<file path="src/rtl/multiplicador_4b_if.sv">
// Button/display bundle for the interactive multiplier.
//   up, down, ok : active-low push-buttons (driven by the board/master side)
//   leds         : N-bit registered display value
//   done         : high while the product is on display
interface multiplicador_4b_if #(
  parameter int N = 4
);
  logic         up;
  logic         down;
  logic         ok;
  logic [N-1:0] leds;
  logic         done;

  modport master (output up, down, ok, input leds, done);
  modport slave  (input up, down, ok, output leds, done);
endinterface

</file>
<file path="src/rtl/multiplicador_4b.sv">
// Interactive N-bit multiplier: operand A then B are edited with up/down
// buttons and confirmed with ok. A shift-add engine then forms the 2N-bit
// product in N cycles, and the product is shown as a high nibble, then a
// low nibble.
// Ports:
//   clk  : system clock, all state on rising edge
//   rst  : synchronous reset, active-high
//   bus  : slave side of multiplicador_4b_if (buttons in, leds/done out)
module multiplicador_4b #(
  parameter int N = 4
) (
  input  logic                clk,
  input  logic                rst,
  multiplicador_4b_if.slave   bus
);

  localparam int CW = (N > 1) ? $clog2(N) : 1;

  typedef enum logic [2:0] {
    S_A    = 3'd0,
    S_B    = 3'd1,
    S_CALC = 3'd2,
    S_HI   = 3'd3,
    S_LO   = 3'd4
  } state_t;

  state_t          state, state_n;
  logic [N-1:0]    a, a_n, b, b_n;
  logic [2*N-1:0]  acc, acc_n, mcand, mcand_n, product, product_n, sum;
  logic [N-1:0]    mplier, mplier_n;
  logic [CW-1:0]   cnt, cnt_n;
  logic [N-1:0]    leds, leds_n;
  logic            done, done_n;

  // Button conditioning: buttons are active-low; an event fires only on the
  // first cycle a press is seen, so a long hold counts once.
  logic up_p, dn_p, ok_p;
  logic up_prev, dn_prev, ok_prev;
  logic up_ev, dn_ev, ok_ev;

  assign up_p  = ~bus.up;
  assign dn_p  = ~bus.down;
  assign ok_p  = ~bus.ok;
  assign up_ev = up_p & ~up_prev;
  assign dn_ev = dn_p & ~dn_prev;
  assign ok_ev = ok_p & ~ok_prev;

  assign bus.leds = leds;
  assign bus.done = done;

  always_ff @(posedge clk) begin
    if (rst) begin
      // Loading prev with the live press keeps a button held across reset
      // release from producing an event.
      up_prev <= up_p;
      dn_prev <= dn_p;
      ok_prev <= ok_p;
      state   <= S_A;
      a       <= '0;
      b       <= '0;
      acc     <= '0;
      mcand   <= '0;
      mplier  <= '0;
      cnt     <= '0;
      product <= '0;
      leds    <= '0;
      done    <= 1'b0;
    end else begin
      up_prev <= up_p;
      dn_prev <= dn_p;
      ok_prev <= ok_p;
      state   <= state_n;
      a       <= a_n;
      b       <= b_n;
      acc     <= acc_n;
      mcand   <= mcand_n;
      mplier  <= mplier_n;
      cnt     <= cnt_n;
      product <= product_n;
      leds    <= leds_n;
      done    <= done_n;
    end
  end

  always_comb begin
    state_n   = state;
    a_n       = a;
    b_n       = b;
    acc_n     = acc;
    mcand_n   = mcand;
    mplier_n  = mplier;
    cnt_n     = cnt;
    product_n = product;
    sum       = mplier[0] ? acc + mcand : acc;

    case (state)
      S_A: begin
        // ok wins over up/down; simultaneous up+down cancel out.
        if (ok_ev)               state_n = S_B;
        else if (up_ev & ~dn_ev) a_n = a + N'(1);
        else if (dn_ev & ~up_ev) a_n = a - N'(1);
      end
      S_B: begin
        if (ok_ev) begin
          state_n  = S_CALC;
          acc_n    = '0;
          mcand_n  = {{N{1'b0}}, a};
          mplier_n = b;
          cnt_n    = '0;
        end
        else if (up_ev & ~dn_ev) b_n = b + N'(1);
        else if (dn_ev & ~up_ev) b_n = b - N'(1);
      end
      S_CALC: begin
        acc_n    = sum;
        mcand_n  = mcand << 1;
        mplier_n = mplier >> 1;
        cnt_n    = cnt + CW'(1);
        if (cnt == CW'(N - 1)) begin
          product_n = sum;
          state_n   = S_HI;
        end
      end
      S_HI: if (ok_ev) state_n = S_LO;
      S_LO: if (ok_ev) state_n = S_A;
      default: state_n = S_A;
    endcase

    // Display follows the state being entered so it updates on the same edge.
    case (state_n)
      S_A:     leds_n = a_n;
      S_B:     leds_n = b_n;
      S_HI:    leds_n = product_n[2*N-1:N];
      S_LO:    leds_n = product_n[N-1:0];
      default: leds_n = '0;
    endcase
    done_n = (state_n == S_HI) || (state_n == S_LO);
  end

endmodule

</file>
<file path="src/flat_wrapper.sv">
// flat-port wrapper written by rule: the top's interface ports become plain ports
module multiplicador_4b_flat 
#(
  parameter int N = 4
)
  (clk, rst, bus_up, bus_down, bus_ok, bus_leds, bus_done);
  multiplicador_4b_if #(.N(N)) bus_i ();
  input  logic clk;
  input  logic rst;
  input wire logic [$bits(bus_i.up)-1:0] bus_up;
  input wire logic [$bits(bus_i.down)-1:0] bus_down;
  input wire logic [$bits(bus_i.ok)-1:0] bus_ok;
  output wire logic [$bits(bus_i.leds)-1:0] bus_leds;
  output wire logic [$bits(bus_i.done)-1:0] bus_done;
  assign bus_i.up = bus_up;
  assign bus_i.down = bus_down;
  assign bus_i.ok = bus_ok;
  assign bus_leds = bus_i.leds;
  assign bus_done = bus_i.done;
  multiplicador_4b #(.N(N)) u_core (.clk(clk), .rst(rst), .bus(bus_i));
endmodule
</file>
<file path="config.mk">
export PLATFORM = asap7
export DESIGN_NAME = multiplicador_4b_flat
export DESIGN_NICKNAME = d
export VERILOG_FILES = /design/src/rtl/multiplicador_4b_if.sv /design/src/rtl/multiplicador_4b.sv /design/src/flat_wrapper.sv
export SDC_FILE = /design/constraint.sdc
export NUM_CORES = 1
export LEC_CHECK = 0
export ABC_AREA = 1
export BUFFER_PORTS_ARGS = -buffer_cell BUFx4_ASAP7_75t_R
export CORE_AREA = 1 1 10.3 10.5
export CORNER = WC
export CTS_BUF_LIST = BUFx8_ASAP7_75t_R
export CTS_CLUSTER_DIAMETER = 25
export DETAILED_ROUTE_END_ITERATION = 7
export DIE_AREA = 0 0 11.3 11.5
export PLACE_DENSITY_LB_ADDON = 0.1
export SLEW_MARGIN = 10
export SYNTH_ARGS = -nofsm -noshare
export SYNTH_HDL_FRONTEND = slang
export SYNTH_SLANG_ARGS = --single-unit
</file>
<file path="constraint.sdc">
# times in ps, capacitances in fF
create_clock -name clk -period 1109 [get_ports clk]
set_input_delay 55.45 -clock clk [delete_from_list [all_inputs] [get_ports clk]]
set_output_delay 55.45 -clock clk [all_outputs]
set_load 5 [all_outputs]
</file>
==> results of run 1 <==
==> report_power, final <==
part	switching [W]	leakage [nW]	internal (W)
clock	0.0000131	23.8	0.0000169
sequential	0.00000244	128	0.0000446
combinational	0.0000119	464	0.00000807
==> synthesized netlist by cell type, drive strengths merged <==
master  instances  area [um^2]
AOI211          2        0.350
DFFHQN         49         14.3
NAND2          40         3.56
XOR2           14         2.25
BUF            26         2.06
AND2           18         1.69
AND3            6        0.525
AOI22           3        0.437
OAI22           6        0.875
FA              1        0.204
OA21           15         1.53
AO22            1        0.131
OR3             6        0.525
OR2             1       0.0875
AO21           15         1.31
NOR3            3        0.481
NOR2           57         4.99
OA211           7        0.816
OAI21          24         2.80
NAND3           4        0.773
AOI21          29         3.38
AND4            1        0.102
INV            56         2.52
==> per-layer routing <==
layer,track usage,vias up,part of all wire
M1,-,1194,-
M2,0.169,1529,0.43
M3,0.138,96,0.50
M4,0.0139,11,0.052
M5,0.0155,0,0.017
M6,0,0,0
M7,0,-,0
==> worst max-delay path, cell delays in order (launching register included) <==
cell	delay [ps]
DFFHQNx1	108
INVx3	25
AND3x1	127
NOR2x1	63
NOR2x1	24
BUFx2	78
INVx2	73
OR3x1	57
OA211x2	54
==> cell families after synthesis <==
group / Yosys count
DFF: 49
and+or+nand+nor: 136
adders and majority gates: 1
buffers and inverters: 82
xor gates and xnor gates: 14
AOI/OAI and AO/OA: 102
==> flip-flops by register name, summed over array words and instances, names as in the netlist <==
| name | flops |
|---|---|
| u_core.acc | 8 |
| u_core.ok_prev | 1 |
| u_core.bus.done | 1 |
| u_core.state | 3 |
| u_core.cnt | 2 |
| u_core.bus.leds | 4 |
| u_core.product | 8 |
| u_core.up_prev | 1 |
| u_core.mplier | 4 |
| u_core.mcand | 8 |
| u_core.b | 4 |
| u_core.dn_prev | 1 |
| u_core.a | 4 |
==> final timing paths <==
path,end,slack [ps],cells past startpoint,from
worst max-delay path,u_core.mplier[0]$_SDFFE_PP0P_,490,8,u_core.state[1]$_SDFF_PP0_
worst min-delay path,u_core.ok_prev$_DFF_P_,7,2,bus_ok
worst max register to register,u_core.mplier[0]$_SDFFE_PP0P_,490,8,u_core.state[1]$_SDFF_PP0_
worst min register to register,u_core.product[3]$_SDFF_PP0_,101,2,u_core.product[3]$_SDFF_PP0_
==> cell type report <==
cell class	count	area (um^2)	area share
multi-input cells	253	26.8	0.558
clock inverters	1	0.0583	0.00121
repair buffers	12	1.14	0.0237
well taps	68	1.98	0.0413
inverters	56	2.52	0.0525
flip-flops and latches	49	14.3	0.298
clock buffers	7	1.22	0.0255
==> through the flow <==
step	hold slack (ps)	util	std cells	power [W]	instance area [um^2]
floorplan	47.4	-	384	0.0000677	45.7
global placement	82.2	0.551	438	0.0000691	46.7
detailed placement	82.1	0.551	438	0.0000692	46.7
CTS	5.63	0.567	446	0.0000981	48.0
global route	5.65	0.567	446	0.000100	48.0
finish	6.97	0.567	446	0.0000976	48.0
==> results.yml, run 1 <==
final_layout:
  nFillCells: 467
  final_common_cell: "NOR2x1"
  nNetsFinal: 383
  diodes: 0
  final_cell_mix: "57 x NOR2x1, 52 x INVx1, 49 x DFFHQNx1"
  syn_to_final_growth_pct: 5.14
  layout-drive-gt1-share: 0.214
sta:
  fmax_ghz: 1.61
  timing.setup.tns_ps: 0
  timing.final.ws_setup_ps: 490
  grt_setup_unrepaired: "no"
  hold_violations: 0
  setup_violations: 0
  period_minus_slack_ps: 619
  max-slew-margin-rel: 0.321
  slew_violations: 0
  finalClockSkew_ps: 4.80
  worst_slew_pin_slew_ps: 217
  post-route-period-util: 0.558
clock_tree:
  clk_pin_slew_ps: 25
  post_cts_resize_count: 0
  cts-buffers-inserted: 5
  htree_num_levels: 2
  clock_latency_ps: 69
  tritoncts: "built"
  cts_hold_buf: 0
  cts_root_buf: "BUFx8"
  clock_path_buffers: 2
  cts_setup_buffers: 0
  cts.sinks: 49
drt:
  drc_errors: 0
  first_iter_violations: 37
  wl_m4_um: 36
  totalWireLength_um: 694
  antenna_left: 0
  m3_wirelength_um: 347
  firstDrtPassIters: 2
  m2_length_um: 297
  via_per_inst: 6.35
  route.vias.total: 2830
  wl_per_cell_um: 1.56
logic_synthesis:
  avgSynthCellArea_um2: 0.119
  yosys_warnings: 1
  synth_fa_ha_area_frac: 0.00447
  synth_cell_types: 30
  synth_comb_area_leader: "simple AND/OR/NAND/NOR gates"
  postSynthCellCount: 384
  synth_compound_area_frac: 0.255
  synth-xor-area-share: 0.0492
  syn-num-nets: 390
  synth-simple-area-share: 0.279
  ys_seq_elements: 49
  netlist_area_um2: 45.7
  ys_seq_area_frac: 0.313
place:
  hpwl_um: 550
  gp_congestion: 0.524
  post-place-ws_ps: 493
  port_buffers: 9
floorplanning:
  die_h_um: 11.5
  fp-row-count: 34
  num_io_pins: 10
  design.core.area_um2: 84.8
  die_w_um: 11.3
  start_util: 0.539
  die-area_um2: 130
pwr:
  peakVddDrop_mv: 1.03
  total_leakage_power_nw: 616
  powerDensity_nw_per_um2: 2030
global_route:
  overflow: 0
  grt_use_total: 0.0691
  grt_pass1_vias: 2606
  grt_start_max_net_pins: 36
  grt_pass1_wl_um: 1170
setup_path:
  end_kind: "flop"
  critPathLaunchType: "flop"
  arrival_ps: 684
  crit_required_ps: 1173
  path_class: "reg -> reg"
  crit_fanout: 17
run:
  cap_violations: 0
run_status:
  status: "complete, no violations"
min_path:
  hp-class: "in -> reg"
(Power assumes the default switching activity.)
==> inputs of run 2 (changes only) <==
==> constraint.sdc (replaced) <==
# times in ps, capacitances in fF
create_clock -name clk -period 545 [get_ports clk]
set_input_delay 27.25 -clock clk [delete_from_list [all_inputs] [get_ports clk]]
set_output_delay 27.25 -clock clk [all_outputs]
set_load 5 [all_outputs]
==> run 2 against run 1 <==
Compared with the run above: non-clock buffer count is 7 higher; critical path depth stayed put; core utilization is 0.40 points higher; clock skew is 0.30 ps lower; register-to-register slack worse by 410 ps; combinational power is 110% higher; die area stayed put; sequential share of layout area is 0.21 points lower; sequential power is 100% higher; flip-flop and latch count stayed put; clock power is 84% higher; critical path type unchanged.
==> results.yml, run 2 (synthesis results as in run 1) <==
run_status:
  status: "complete, no violations"
drt:
  drc_errors: 0
  first_iter_violations: 52
  via_per_inst: 6.19
  totalWireLength_um: 702
  wl_per_cell_um: 1.55
  route.vias.total: 2796
  firstDrtPassIters: 2
  antenna_left: 0
clock_tree:
  post_cts_resize_count: 0
  cts_hold_buf: 5
  clock_path_buffers: 2
  cts_root_buf: "BUFx8"
  cts-buffers-inserted: 5
  cts_setup_buffers: 0
  tritoncts: "built"
  cts.sinks: 49
  htree_num_levels: 2
  clk_pin_slew_ps: 26
  clock_latency_ps: 69
final_layout:
  nFillCells: 482
  reg_top3: "u_core.acc (8), u_core.mcand (8), u_core.product (8)"
  final_cell_mix: "57 x NOR2x1, 53 x INVx1, 49 x DFFHQNx1"
  diodes: 0
  layout-drive-gt1-share: 0.224
  nNetsFinal: 390
  syn_to_final_growth_pct: 5.87
  seq_area_um2: 14.3
  multi_input_area_um2: 26.8
  finalNonFillerCells: 452
  final_common_cell: "NOR2x1"
min_path:
  hold_depth: 3
  hp-class: "in -> reg"
  hold_start: "bus_down"
  min_delay_worst_endpoint: "u_core.dn_prev$_DFF_P_"
floorplanning:
  die_h_um: 11.5
  num_io_pins: 10
  design.core.area_um2: 84.8
  die_w_um: 11.3
  die-area_um2: 130
  start_util: 0.539
  fp-row-count: 34
pwr:
  power.internal_w: 0.000137
  fin_total_pwr_w: 0.000193
  power.switching_w: 0.0000550
  total_leakage_power_nw: 621
  combPwrFrac: 0.218
  p_seq_frac: 0.497
  swShare: 0.285
  peakVddDrop_mv: 1.84
  powerDensity_nw_per_um2: 3990
  clock_power_share: 0.285
setup_path:
  rr_startpoint: "u_core.state[1]$_SDFF_PP0_"
  end_kind: "flop"
  arrival_ps: 530
  critPathLaunchType: "flop"
  reg2reg_to: "u_core.mplier[0]$_SDFFE_PP0P_"
  crit_required_ps: 608
  rr_worst_depth: 8
  path_class: "reg -> reg"
  reg2reg_setup_slack_ps: 78
  crit_fanout: 17
sta:
  grt_setup_unrepaired: "no"
  period_minus_slack_ps: 467
  finalClockSkew_ps: 4.50
  max-slew-margin-rel: 0.482
  fmax_ghz: 2.14
  hold_violations: 0
  post-route-period-util: 0.857
  timing.setup.tns_ps: 0
  worst_slew_pin_slew_ps: 166
  slew_violations: 0
  setup_violations: 0
run:
  cap_violations: 0
global_route:
  grt_use_total: 0.0710
  grt_pass1_vias: 2696
  grt_start_max_net_pins: 32
  grt_pass1_wl_um: 1210
  overflow: 0
place:
  gp_congestion: 0.499
  hpwl_um: 557
  port_buffers: 9
  dpl.cell_count: 440
## run 2: cell types whose count changed in the layout (fill, tap and decap cells not counted)
cell   previous run  this run
BUFx2             3         9
BUFx3             0         1
BUFx8             7         6
INVx1            52        53
INVx2             4         3
## run 2: metrics by stage
step,setup slack (ps),util,hold slack (ps),instance area [um^2]
6_report,78.2,0.571,4.51,48.4
5_1_grt,59.9,0.571,3.44,48.4
4_1_cts,78.9,0.571,2.36,48.4
3_5_place_dp,81.4,0.553,53.8,46.9
3_3_place_gp,83.8,0.553,53.7,46.9
2_1_floorplan,90.0,-,19.2,45.7
## run 2: critical path, cell delays in order (launching register included)
cell and delay (ps):
DFFHQNx1 109, INVx3 23, AND3x1 42, BUFx2 65, INVx1 23, BUFx3 65, NOR2x1 29, OR3x1 46
OA211x2 53
## run 2: cell type report
class	count	area share
well taps	68	0.0410
inverters	56	0.0522
multi-input cells	253	0.554
repair buffers	19	0.0344
clock inverters	1	0.000904
flip-flops and latches	49	0.295
clock buffers	6	0.0217
## run 2: per-layer routing
metal	global-route usage	vias up	wire length, um
M4	0.0139	12	25
M1	-	1207	-
M2	0.166	1507	302
M6	0	0	0
M5	0.0142	0	12
M7	0	-	0
M3	0.150	70	361
## run 2: worst max-delay path by stage
stage | to | depth (start not counted) | slack [ps] | from
floorplan | u_core.mcand[3]$_SDFFE_PP0P_ | 10 | 90 | u_core.state[1]$_SDFF_PP0_
global placement | u_core.bus.leds[0]$_SDFF_PP0_ | 9 | 84 | u_core.state[0]$_SDFF_PP0_
detailed placement | u_core.mplier[0]$_SDFFE_PP0P_ | 8 | 81 | u_core.state[1]$_SDFF_PP0_
CTS | u_core.mplier[0]$_SDFFE_PP0P_ | 8 | 79 | u_core.state[1]$_SDFF_PP0_
global route | u_core.bus.leds[1]$_SDFF_PP0_ | 10 | 60 | u_core.state[1]$_SDFF_PP0_
finish | u_core.mplier[0]$_SDFFE_PP0P_ | 8 | 78 | u_core.state[1]$_SDFF_PP0_
## run 2: power groups by stage
stage / registers (W) / clock network (W) / logic (W)
after floorplan: 0.0000973 / 0 / 0.0000399
after global routing: 0.0000962 / 0.0000586 / 0.0000442
after CTS: 0.0000959 / 0.0000564 / 0.0000423
after global placement: 0.0000988 / 0 / 0.0000416
final: 0.0000959 / 0.0000551 / 0.0000421
after detailed placement: 0.0000989 / 0 / 0.0000417
==> inputs of run 3 (changes only) <==
--- a/config.mk
+++ b/config.mk
@@ -5,14 +5,13 @@
 export SDC_FILE = /design/constraint.sdc
 export NUM_CORES = 1
 export LEC_CHECK = 0
-export ABC_AREA = 1
 export BUFFER_PORTS_ARGS = -buffer_cell BUFx4_ASAP7_75t_R
-export CORE_AREA = 1 1 10.3 10.5
+export CORE_AREA = 1 1 10.1 10.3
 export CORNER = WC
 export CTS_BUF_LIST = BUFx8_ASAP7_75t_R
 export CTS_CLUSTER_DIAMETER = 25
 export DETAILED_ROUTE_END_ITERATION = 7
-export DIE_AREA = 0 0 11.3 11.5
+export DIE_AREA = 0 0 11.1 11.3
 export PLACE_DENSITY_LB_ADDON = 0.1
 export SLEW_MARGIN = 10
 export SYNTH_ARGS = -nofsm -noshare
==> run 3 against run 2 <==
Compared with the run above: die area down 3.5%; clock skew up 0.11 ps; final cell count down 10%; via count up 1.9%; wire length up 12%; clock power up 13%; first-iteration DRC count up 130%; register-to-register slack worse by 25 ps; area after synthesis down 4.3%.
==> results.yml, run 3 <==
pwr:
  combPwrFrac: 0.168
  p_seq_frac: 0.497
  peakVddDrop_mv: 1.87
  total_leakage_power_nw: 632
  fin_total_pwr_w: 0.000186
  power.switching_w: 0.0000498
  power.internal_w: 0.000135
  powerDensity_nw_per_um2: 3980
  swShare: 0.268
  clock_power_share: 0.335
clock_tree:
  clock_latency_ps: 71
  tritoncts: "built"
  cts_root_buf: "BUFx8"
  htree_num_levels: 2
  cts-buffers-inserted: 5
  clk_pin_slew_ps: 29
  post_cts_resize_count: 0
  clock_path_buffers: 2
  cts.sinks: 49
drt:
  wl_m4_um: 51
  antenna_left: 0
  via_per_inst: 7.03
  totalWireLength_um: 789
  wl_per_cell_um: 1.95
  drc_errors: 0
  m3_wirelength_um: 390
  route.vias.total: 2848
  firstDrtPassIters: 3
  first_iter_violations: 122
  m2_length_um: 329
logic_synthesis:
  avgSynthCellArea_um2: 0.133
  yosys-top-cells-count: "49 x DFFHQNx1, 30 x AND2x2, 29 x INVx1"
  netlist_area_um2: 43.7
  synth_cell_types: 43
  ys_seq_area_frac: 0.327
  synth-async-reset-ratio: 0
  yosys.area.top_type: "DFFHQNx1"
  ys_seq_elements: 49
  synth.area.top_cells: "DFFHQNx1 33%, XNOR2x2 6.2%, AND2x2 6.0%, OA211x2 5.6%, OA21x2 5.4%"
  postSynthCellCount: 329
  yosys_most_used_dff: "DFFHQNx1"
  synth.top_cell.area_share: 0.327
  yosys_warnings: 1
  yosysMostFrequentCell: "DFFHQNx1"
  syn-num-nets: 335
place:
  hpwl_um: 562
  port_buffers: 9
  dpl.cell_count: 393
  gp_congestion: 0.537
setup_path:
  end_kind: "flop"
  arrival_ps: 561
  path_class: "reg -> reg"
  rr_startpoint: "u_core.mcand[0]$_SDFFE_PP0P_"
  cp_common_cell: "NOR2x1"
  crit_family: "adder cells"
  path_cells: "NOR2x1, FAx1, MAJx2, OAI21x1, XOR2x2, NOR2x1, XNOR2x2, OA211x2, OA21x2"
  crit_buf_inv: 0
  cp_slowest_cell: "DFFHQNx1"
  crit_required_ps: 614
  slowest_delay_ps: 109
  crit_fanout: 6
  critPathLaunchType: "flop"
  crit_start: "u_core.mcand[0]$_SDFFE_PP0P_"
floorplanning:
  die_h_um: 11.3
  die-area_um2: 125
  fp-row-count: 34
  design.core.area_um2: 83.3
  start_util: 0.525
  die_w_um: 11.1
  num_io_pins: 10
sta:
  finalClockSkew_ps: 4.61
  slew_violations: 0
  max-slew-margin-rel: 0.209
  period_minus_slack_ps: 492
  timing.setup.tns_ps: 0
  setup_violations: 0
  grt_setup_unrepaired: "no"
  post-route-period-util: 0.903
  hold_violations: 0
  worst_slew_pin_slew_ps: 253
  fmax_ghz: 2.03
final_layout:
  diodes: 0
  nFillCells: 417
  final_cell_mix: "49 x DFFHQNx1, 30 x AND2x2, 29 x INVx1"
  final_common_cell: "DFFHQNx1"
  finalNonFillerCells: 405
  syn_to_final_growth_pct: 6.74
  reg_top3: "u_core.acc (8), u_core.mcand (8), u_core.product (8)"
  layout-drive-gt1-share: 0.436
  nNetsFinal: 342
global_route:
  busiest_layer: "M2"
  use_m3: 0.165
  grt_use_m2: 0.182
  grt_start_max_net_pins: 25
  grtUsagem4: 0.0171
  overflow: 0
  grt_pass1_wl_um: 1270
  grt_use_total: 0.0804
  grt_pass1_vias: 2691
run_status:
  status: "complete, no violations"
min_path:
  hp-class: "in -> reg"
  hold_start: "bus_down"
run:
  cap_violations: 0
## run 3: layout make-up
type	count	area (um^2)	share of cell area
repair buffers	23	1.94	0.0415
flip-flops and latches	49	14.3	0.306
well taps	68	1.98	0.0425
inverters	31	1.40	0.0300
clock buffers	6	1.05	0.0225
multi-input cells	226	25.8	0.553
clock inverters	2	0.219	0.00469
## run 3: power by group through the flow
stage	registers, W	clock network [W]	logic (W)
detailed placement	0.0000954	0	0.0000307
finish	0.0000923	0.0000623	0.0000312
CTS	0.0000923	0.0000629	0.0000312
global route	0.0000925	0.0000651	0.0000326
global placement	0.0000953	0	0.0000306
floorplan	0.0000942	0	0.0000271
## run 3: metrics by stage
stage / util / area, um^2 / hold slack (ps) / worst slack (ps)
final: 0.560 / 46.7 / 1.98 / 52.9
after global routing: 0.560 / 46.7 / 2.18 / 36.4
after floorplan: - / 43.7 / 19.3 / 79.8
after global placement: 0.542 / 45.1 / 55.6 / 65.3
after detailed placement: 0.542 / 45.1 / 56.5 / 57.8
after CTS: 0.560 / 46.7 / 2.22 / 55.6
## run 3: worst min-delay path: cells and delay by family
family,cells,cell delay (ps)
buf+inv,3,67
## run 3: path summary, 6_finish.rpt
path	end	slack, ps	depth (start not counted)
setup / recovery	u_core.bus.leds[0]$_SDFF_PP0_	53	9
hold / removal	u_core.dn_prev$_DFF_P_	2	3
setup reg to reg	u_core.bus.leds[0]$_SDFF_PP0_	53	9
hold reg to reg	u_core.mplier[2]$_SDFFE_PP0P_	84	1
## run 3: cell families (layout without fill, tap and decap cells)
kind of cell,Yosys count,in the layout,synth area share
flip-flops,49,49,0.327
XOR/XNOR,24,24,0.0890
adder cells (fa/ha/maj),3,3,0.0107
AO/OA/AOI/OAI,95,95,0.274
buffers and inverters,54,62,0.0834
AND/OR/NAND/NOR,104,104,0.216
## run 3: routing by layer
metal  part of all wire  vias up
M6                    0        0
M1                    -     1140
M7                    0        -
M3                 0.49      103
M5                0.023        0
M4                0.065       17
M2                 0.42     1588
## run 3: what timing repair did
| action | CTS | global route |
|---|---|---|
| hold buffers | 4 | 0 |
| endpoints found under the setup margin | 0 | 0 |
| hold endpoints to repair | 3 | 0 |
| setup buffers | 0 | 0 |
